## src/rtl/priority_grant_pkg.sv

```systemverilog
// Shared types and helpers for the priority grant sequencer.
package priority_grant_pkg;

  localparam int DEFAULT_WIDTH = 8;
  localparam int MAX_WIDTH     = 256;

  typedef enum logic [0:0] {
    IDLE  = 1'b0,
    SERVE = 1'b1
  } state_e;

  // OR of set-bit positions; exact for a one-hot (or zero) input.
  function automatic logic [7:0] onehot_to_index(input logic [MAX_WIDTH-1:0] onehot);
    logic [7:0] idx;
    idx = '0;
    for (int i = 0; i < MAX_WIDTH; i++) begin
      if (onehot[i]) idx = idx | 8'(i);
    end
    return idx;
  endfunction

endpackage

```

## src/rtl/priority_onehot_pick.sv

```systemverilog
// One-hot of the highest set bit of i_vec, or of the lowest when
// PRIORITY_GRANT_SEQUENCER_LSB_FIRST_EN is defined. Purely combinational.
module priority_onehot_pick #(
  parameter int WIDTH = 8
) (
  input  logic [WIDTH-1:0] i_vec,
  output logic [WIDTH-1:0] o_onehot
);

  logic w_found;

  always_comb begin
    o_onehot = '0;
    w_found  = 1'b0;
`ifdef PRIORITY_GRANT_SEQUENCER_LSB_FIRST_EN
    for (int i = 0; i < WIDTH; i++) begin
`else
    for (int i = WIDTH - 1; i >= 0; i--) begin
`endif
      if (i_vec[i] && !w_found) begin
        o_onehot[i] = 1'b1;
        w_found     = 1'b1;
      end
    end
  end

endmodule

```

## src/rtl/priority_grant_sequencer.sv

```systemverilog
// Drains an accepted request vector as one-hot grants, one per output handshake.
// MSB first by default; PRIORITY_GRANT_SEQUENCER_LSB_FIRST_EN selects LSB first.
module priority_grant_sequencer
  import priority_grant_pkg::*;
#(
  parameter int WIDTH = DEFAULT_WIDTH,
  parameter int IDXW  = $clog2(WIDTH)
) (
  input  logic             clk,
  input  logic             reset,
  input  logic             in_valid,
  output logic             in_ready,
  input  logic [WIDTH-1:0] in_vec,
  output logic             out_valid,
  input  logic             out_ready,
  output logic [WIDTH-1:0] out_grant,
  output logic [IDXW-1:0]  out_index,
  output logic             out_last,
  output logic             busy
);

  state_e           r_state;
  logic [WIDTH-1:0] r_pending;
  logic [WIDTH-1:0] w_pick;
  logic             w_serve;
  logic             w_last;
  logic             w_accept;
  logic             w_fire;

  priority_onehot_pick #(.WIDTH(WIDTH)) u_pick (
    .i_vec    (r_pending),
    .o_onehot (w_pick)
  );

  assign w_serve = (r_state == SERVE);
  // Exactly one bit pending when the picked bit is the whole register.
  assign w_last  = w_serve && (r_pending == w_pick);

  assign in_ready  = !w_serve || (out_ready && w_last);
  assign out_valid = w_serve;
  assign out_grant = w_serve ? w_pick : '0;
  assign out_index = w_serve ? IDXW'(onehot_to_index(MAX_WIDTH'(w_pick))) : '0;
  assign out_last  = w_last;
  assign busy      = |r_pending;

  assign w_accept = in_valid && in_ready;
  assign w_fire   = w_serve && out_ready;

  always_ff @(posedge clk) begin
    if (reset) begin
      r_state   <= IDLE;
      r_pending <= '0;
    end else if (w_accept) begin
      // Accept while serving only happens on the last grant, so overwriting is safe.
      r_pending <= in_vec;
      r_state   <= (in_vec != '0) ? SERVE : IDLE;
    end else if (w_fire) begin
      r_pending <= r_pending & ~w_pick;
      if (w_last) r_state <= IDLE;
    end
  end

endmodule

```

## config.mk

```make
export PLATFORM = ihp-sg13g2
export DESIGN_NAME = priority_grant_sequencer
export DESIGN_NICKNAME = d
export VERILOG_FILES = /design/src/rtl/priority_grant_pkg.sv /design/src/rtl/priority_onehot_pick.sv /design/src/rtl/priority_grant_sequencer.sv
export SDC_FILE = /design/constraint.sdc
export NUM_CORES = 1
export LEC_CHECK = 0
export BUFFER_PORTS_ARGS = -buffer_cell sg13g2_buf_2
export CAP_MARGIN = 25
export CORE_UTILIZATION = 35
export CTS_CLUSTER_SIZE = 4
export DETAILED_ROUTE_END_ITERATION = 10
export PLACE_DENSITY = 0.57
export REMOVE_ABC_BUFFERS = 1
export SETUP_SLACK_MARGIN = 0.02
export SLEW_MARGIN = 20
export SYNTH_ARGS = -nofsm -noshare
export SYNTH_HDL_FRONTEND = slang
export SYNTH_HIERARCHICAL = 1
export SYNTH_SLANG_ARGS = --single-unit
export TNS_END_PERCENT = 100
```

## constraint.sdc

```tcl
create_clock -name clk -period 2 [get_ports clk]
set_input_delay 0 -clock clk [delete_from_list [all_inputs] [get_ports clk]]
set_output_delay 0 -clock clk [all_outputs]
set_load 0.02 [all_outputs]
```

# Yosys cells after proc, flatten, opt, wreduce, memory -nomap -nowiden
# Index checks and enable logic that the tools add are counted.
[word_totals]
ff_bits = 9
inputBits = 12
word_cells = 59
[op_classes]
n_eq_ne = 1
n_mux = 29
bitwise_logic = 2
reduce_logical = 25
[ops]
columns = ["op", "count"]
rows = [
  ["$mux 8", 3],
  ["$mux 1", 19],
  ["$mux 3", 5],
  ["$logic_and 1x1->1", 11],
  ["$and 8x8->8", 1],
  ["$eq 8x8->1", 1],
  ["$logic_not 1->1", 8],
  ["$not 8->8", 1],
  ["$reduce_bool 8->1", 1],
  ["$reduce_or 8->1", 1],
  ["$mux 2", 2],
  ["$reduce_bool 2->1", 2],
  ["$reduce_and 2->1", 1],
  ["$logic_or 1x1->1", 1],
]

# Logic depth before layout (Yosys ltp)
[logic_depth]
word_depth = 29
depth_mapped = 8

# Modules after synthesis
# The synthesis kept the hierarchy.
[by_module_without_submodules]
columns = ["module", "n_inst", "cells_per_inst", "area_per_inst_um2", "seq_area_each_um2"]
rows = [
  ["priority_grant_sequencer", 1, 87, 1300.9, 440.9],
  ["priority_onehot_pick", 1, 15, 148.8, 0.0],
]

# Worst setup path before layout
# OpenSTA, ideal clock, no wires.
[synth_timing]
path_kind = "flip-flop to flip-flop"
startpoint = "register r_pending[7]"
endpoint = "register r_pending[0]"
setup_time_ns = 0.127
t_arrival_ns = 1.436
required_ns = 1.873
slack_ns = 0.437
path_stages_with_launch = 9
path_cell_list = "dfrbpq_1 -> or4_2 -> nor3_1 -> xor2_1 -> nor4_2 -> and4_1 -> buf_8 -> o21ai_1 -> a21oi_2"
[synth_lines]
columns = ["element", "line", "text"]
rows = [
  ["from (decl)", "priority_grant_sequencer.sv:23", "logic [WIDTH-1:0] r_pending;"],
  ["from (signal assigned)", "priority_grant_sequencer.sv:55", "r_pending <= in_vec;"],
  ["from (signal assigned)", "priority_grant_sequencer.sv:58", "r_pending <= r_pending & ~w_pick;"],
  ["$mux 1 *", "priority_onehot_pick.sv:20", "if (i_vec[i] && !w_found) begin"],
  ["$logic_not 1->1", "priority_onehot_pick.sv:20", ""],
  ["$logic_and 1x1->1", "priority_onehot_pick.sv:20", ""],
  ["$mux 1 *", "priority_onehot_pick.sv:20", ""],
  ["$logic_not 1->1", "priority_onehot_pick.sv:20", ""],
  ["$logic_and 1x1->1", "priority_onehot_pick.sv:20", ""],
  ["$mux 1 *", "priority_onehot_pick.sv:20", ""],
  ["$logic_not 1->1", "priority_onehot_pick.sv:20", ""],
  ["[7 not listed]", "n/a", ""],
  ["$mux 1 *", "priority_onehot_pick.sv:20", ""],
  ["named net w_pick[2]", "priority_grant_sequencer.sv:24", "logic [WIDTH-1:0] w_pick;"],
  ["$eq 8x8->1 *", "priority_grant_sequencer.sv:37", "assign w_last = w_serve && (r_pending == w_pick);"],
  ["$logic_and 1x1->1 *", "priority_grant_sequencer.sv:37", ""],
  ["$logic_and 1x1->1 *", "priority_grant_sequencer.sv:39", "assign in_ready = !w_serve || (out_ready && w_last);"],
  ["$logic_or 1x1->1 *", "priority_grant_sequencer.sv:39", ""],
  ["$logic_and 1x1->1 *", "priority_grant_sequencer.sv:46", "assign w_accept = in_valid && in_ready;"],
  ["$mux 8 / $reduce_bool 2->1 (equally long branches)", "n/a", ""],
]
# Mark *: on every way through the listed nets, which the timed path passes. The rest lies on a longest branch. The select of a mux whose other input is x is not followed.
# A chain may end at the register's enable or synchronous reset.

# Final worst setup path
[layout_timing]
startpoint = "register r_pending[6]"
endpoint = "register r_pending[3]"
[layout_lines]
columns = ["element", "line"]
rows = [
  ["$logic_and 1x1->1 *", "priority_onehot_pick.sv:20"],
  ["$mux 1 *", "priority_onehot_pick.sv:20"],
  ["$logic_not 1->1", "priority_onehot_pick.sv:20"],
  ["$logic_and 1x1->1", "priority_onehot_pick.sv:20"],
  ["$mux 1 *", "priority_onehot_pick.sv:20"],
  ["$logic_not 1->1", "priority_onehot_pick.sv:20"],
  ["$logic_and 1x1->1", "priority_onehot_pick.sv:20"],
  ["$mux 1 *", "priority_onehot_pick.sv:20"],
  ["[2 not listed]", "n/a"],
  ["$mux 1 *", "priority_onehot_pick.sv:20"],
  ["named net w_pick[3]", "priority_grant_sequencer.sv:24"],
  ["$eq 8x8->1", "priority_grant_sequencer.sv:37"],
  ["$logic_and 1x1->1", "priority_grant_sequencer.sv:37"],
  ["$logic_and 1x1->1", "priority_grant_sequencer.sv:39"],
  ["$logic_or 1x1->1", "priority_grant_sequencer.sv:39"],
  ["$logic_and 1x1->1", "priority_grant_sequencer.sv:46"],
  ["$mux 8 / $reduce_bool 2->1 (equally long branches)", "n/a"],
]
# Marked as above.

==> results.md <==
* Slew Viols, Final at 0
* H-tree levels at 1
* Port Buffers at 26
* Std-Cell Rows at 16
* # fillers at 259
* Synthesized instance count at 102
* Critical path start-end classification: flop to flop
* Final #Nets at 155
* GPL Wtd Cong at 0.547
* Number of cells traversed by the worst register-to-register path at 7
* Clock tree buffer depth at 2
* Worst reg2reg startpoint: r_pending[6]$_SDFFE_PP0P_
* Worst Path Arrival at 1800 ps
* Clock input transition at the sequential cells of the worst setup and hold paths at 70 ps
* Top FF cell, synth: sg13g2_dfrbpq_1
* Maximum VDD drop at 1620 uV
* Hold worst-path end: r_pending[6]$_SDFFE_PP0P_
* Worst min-delay path startpoint: in_vec[6]
* Hold-critical path depth at 3
* Launching element type of the critical path: flop
* Share of Yosys cell area claimed by the top area cell type at 30.4%
* # placed instances at 137
* Setup slack after layout at 226 ps
* Largest area contributor in the netlist: sg13g2_dfrbpq_1
* TritonCTS clock tree: built
* Vias in the first global route at 916
* Largest clock skew in the final design at 11.4 ps
* Capture point of the worst reg-to-reg path: r_pending[3]$_SDFFE_PP0P_
* Floorplan die width at 99.4 um
* Register-to-Register Setup Slack at 230 ps
* Share of cells above drive strength 1 at 30.3%
* Top-level I/O count at 27
* Area taken by flip-flops and latches at 441 um^2
* Number of antenna violations at the first check in global routing at 0
* Area added between synthesis and finish at 22.9%
* Average routed wire per standard cell at 23.5 um
* Aggregate routed wire length at 3330 um
* DRT antenna net count at 0
* Post-synthesis average cell area at 14.2 um^2
* Detailed-route via count at 866
* Final critical-path share of the clock period at 88.7%
* Crit path time final at 1770 ps
* Clock latency on the worst-skew pair at 160 ps
* Sum Neg Setup Slack at 0 ps
* Multi-input gate area in the final layout at 905 um^2
* Number of non-filler instances in the completed layout at 142
* Buffer cell driving the clock tree root: sg13g2_buf_2
* Cell with the biggest individual delay on the critical path: sg13g2_and4_1
* Largest fanout on the critical path at 8
* Sequential share of the synthesized area at 30.4%
* Static Leakage at 133 nW
* Family with the most delay on the worst path: simple AND/OR/NAND/NOR gates
* Via density per instance at 6.10
* RSZ-0062 raised after global routing: no
* Run status: finished, final reports clean
* Largest cells by area after synthesis: sg13g2_dfrbpq_1 (30%), sg13g2_a21oi_2 (8.0%), sg13g2_xor2_1 (8.0%), sg13g2_nand4_1 (6.8%), sg13g2_nor4_1 (6.0%)
* Req. time, crit path at 2030 ps
* Max-capacitance violation count at 0
* Path type of the worst min-delay path: input port to flop
* DRC viols at 0
* CP peak stage delay at 320 ps
* Power per cell area at 274 mW/mm^2
* Num tapcells at 0
* List of most frequent post-synthesis cells: sg13g2_dfrbpq_1 (9), sg13g2_nand3_1 (9), sg13g2_nand4_1 (9)
* Wire length of the first global-routing pass at 5430 um
* Sum of buffers and inverters on the critical path at 0
* Worst max-slew margin expressed relative to the limit at 85.3%
* Final Hold Fails at 0
* Post-DP HPWL at 2670 um
* Cell-by-cell trace of the critical path: or4_2, nor2_1, xor2_1, nor4_2, and4_1, o21ai_1, a21oi_2
* Final setup violation count at 0
* Inserted Clock Buffers at 3
* GRT Residual Overflow at 0
* Ant. Diodes at 0
* Slew at the pin closest to its max-slew limit at 368 ps
* Synth Warn # at 4
* Count of routing violations after the opening detailed-route iteration at 37
* Core region area at 0.00386 mm^2
* Number of optimization iterations in the first detailed-route pass at 4
* Mapped Area at 0.00145 mm^2
* Element type at the critical path end: flop
* Count of distinct cell types in the synthesized netlist at 24
* Pre-CTS setup slack at 254 ps
* Pin count of the biggest net entering global routing at 9
* Flip-flop and latch count after synthesis at 9
* Total clock sinks at 9
* Effective utilization at floorplan at 37.5%
* DIE HEIGHT at 99.4 um
* Pins over their fanout limit at 0
* Maximum frequency from static timing analysis at 0.564 GHz
* GRT Util Overall at 5.03%
* Die area at 0.00987 mm^2
[routing by layer]
metal	routed length [um]	vias up	track usage, %
Metal1	-	448	-
Metal2	1510	406	11.6
Metal3	1770	12	8.78
Metal4	54	0	0
Metal5	0	-	0
[area by class of cell]
cell class	count	area share (%)
clock inverters	1	0.305
clock buffers	3	1.53
repair buffers	35	17.4
tie cells	9	3.67
inverters	5	1.53
multi-input cells	80	50.8
flip-flops and latches	9	24.7
[worst register-to-register path, stage by stage, from the launching register on]
cell and delay [ps]:
sg13g2_dfrbpq_1 250, sg13g2_or4_2 300, sg13g2_nor2_1 200, sg13g2_xor2_1 130, sg13g2_nor4_2 230, sg13g2_and4_1 320, sg13g2_o21ai_1 130, sg13g2_a21oi_2 80
[worst max path at each step]
stage | endpoint | cells past startpoint | start | slack, ps
final | r_pending[3]$_SDFFE_PP0P_ | 7 | r_pending[6]$_SDFFE_PP0P_ | 230
after global routing | r_pending[3]$_SDFFE_PP0P_ | 7 | r_pending[6]$_SDFFE_PP0P_ | 70
after CTS | r_pending[3]$_SDFFE_PP0P_ | 7 | r_pending[6]$_SDFFE_PP0P_ | 230
after detailed placement | r_pending[3]$_SDFFE_PP0P_ | 7 | r_pending[6]$_SDFFE_PP0P_ | 250
after global placement | r_pending[2]$_SDFFE_PP0P_ | 7 | r_pending[6]$_SDFFE_PP0P_ | 300
after floorplan | r_pending[0]$_SDFFE_PP0P_ | 7 | r_pending[7]$_SDFFE_PP0P_ | 340
[cell families after synthesis]
kind of cell | share of synthesized area (%)
xor+xnor | 8.01
other cells | 0.501
flops | 30.4
buf+inv | 6.63
simple gates | 40.8
compound gates | 13.6
[placed cells by master, fill, tap and decap left out]
master                count
sg13g2_a21oi_1            1
sg13g2_a21oi_2            8
sg13g2_and2_1             8
sg13g2_and3_1             1
sg13g2_and4_1             1
sg13g2_buf_1              8
sg13g2_buf_2             29
sg13g2_dfrbpq_1           9
sg13g2_dlygate4sd3_1      1
sg13g2_inv_1              6
sg13g2_nand2_1            4
sg13g2_nand2b_1           2
sg13g2_nand3_1            9
sg13g2_nand4_1            9
sg13g2_nor2_1             1
sg13g2_nor2b_1            4
sg13g2_nor2b_2            1
sg13g2_nor3_1             2
sg13g2_nor4_1             8
sg13g2_nor4_2             4
sg13g2_o21ai_1            8
sg13g2_or4_2              1
sg13g2_tiehi              9
sg13g2_xor2_1             8
[registers in the layout, indices dropped and copies added (netlist names)]
signal,count
r_pending,8
out_valid,1
[power breakdown]
group | switching (mW) | total (mW) | internal [mW]
combinational | 0.0827 | 0.143 | 0.0602
sequential | 0.0132 | 0.272 | 0.259
clock | 0.0412 | 0.0727 | 0.0314
total | 0.137 | 0.488 | 0.350
[timing repair]
action,CTS,global route
resized for setup,0,0
endpoints found under the hold margin,1,0
endpoints found under the setup margin,0,0
hold buffers,1,0
setup buffers,0,0
[through the flow]
stage	hold slack, ps	total power, mW	area [um^2]	util (%)
6_report	30.9	0.488	1780	46.1
5_1_grt	38.8	0.515	1780	46.1
4_1_cts	25.1	0.490	1780	46.1
3_5_place_dp	124	0.418	1730	44.9
3_3_place_gp	122	0.417	1730	44.9
2_1_floorplan	49.9	0.366	1440	-
(Power assumes the default switching activity.)
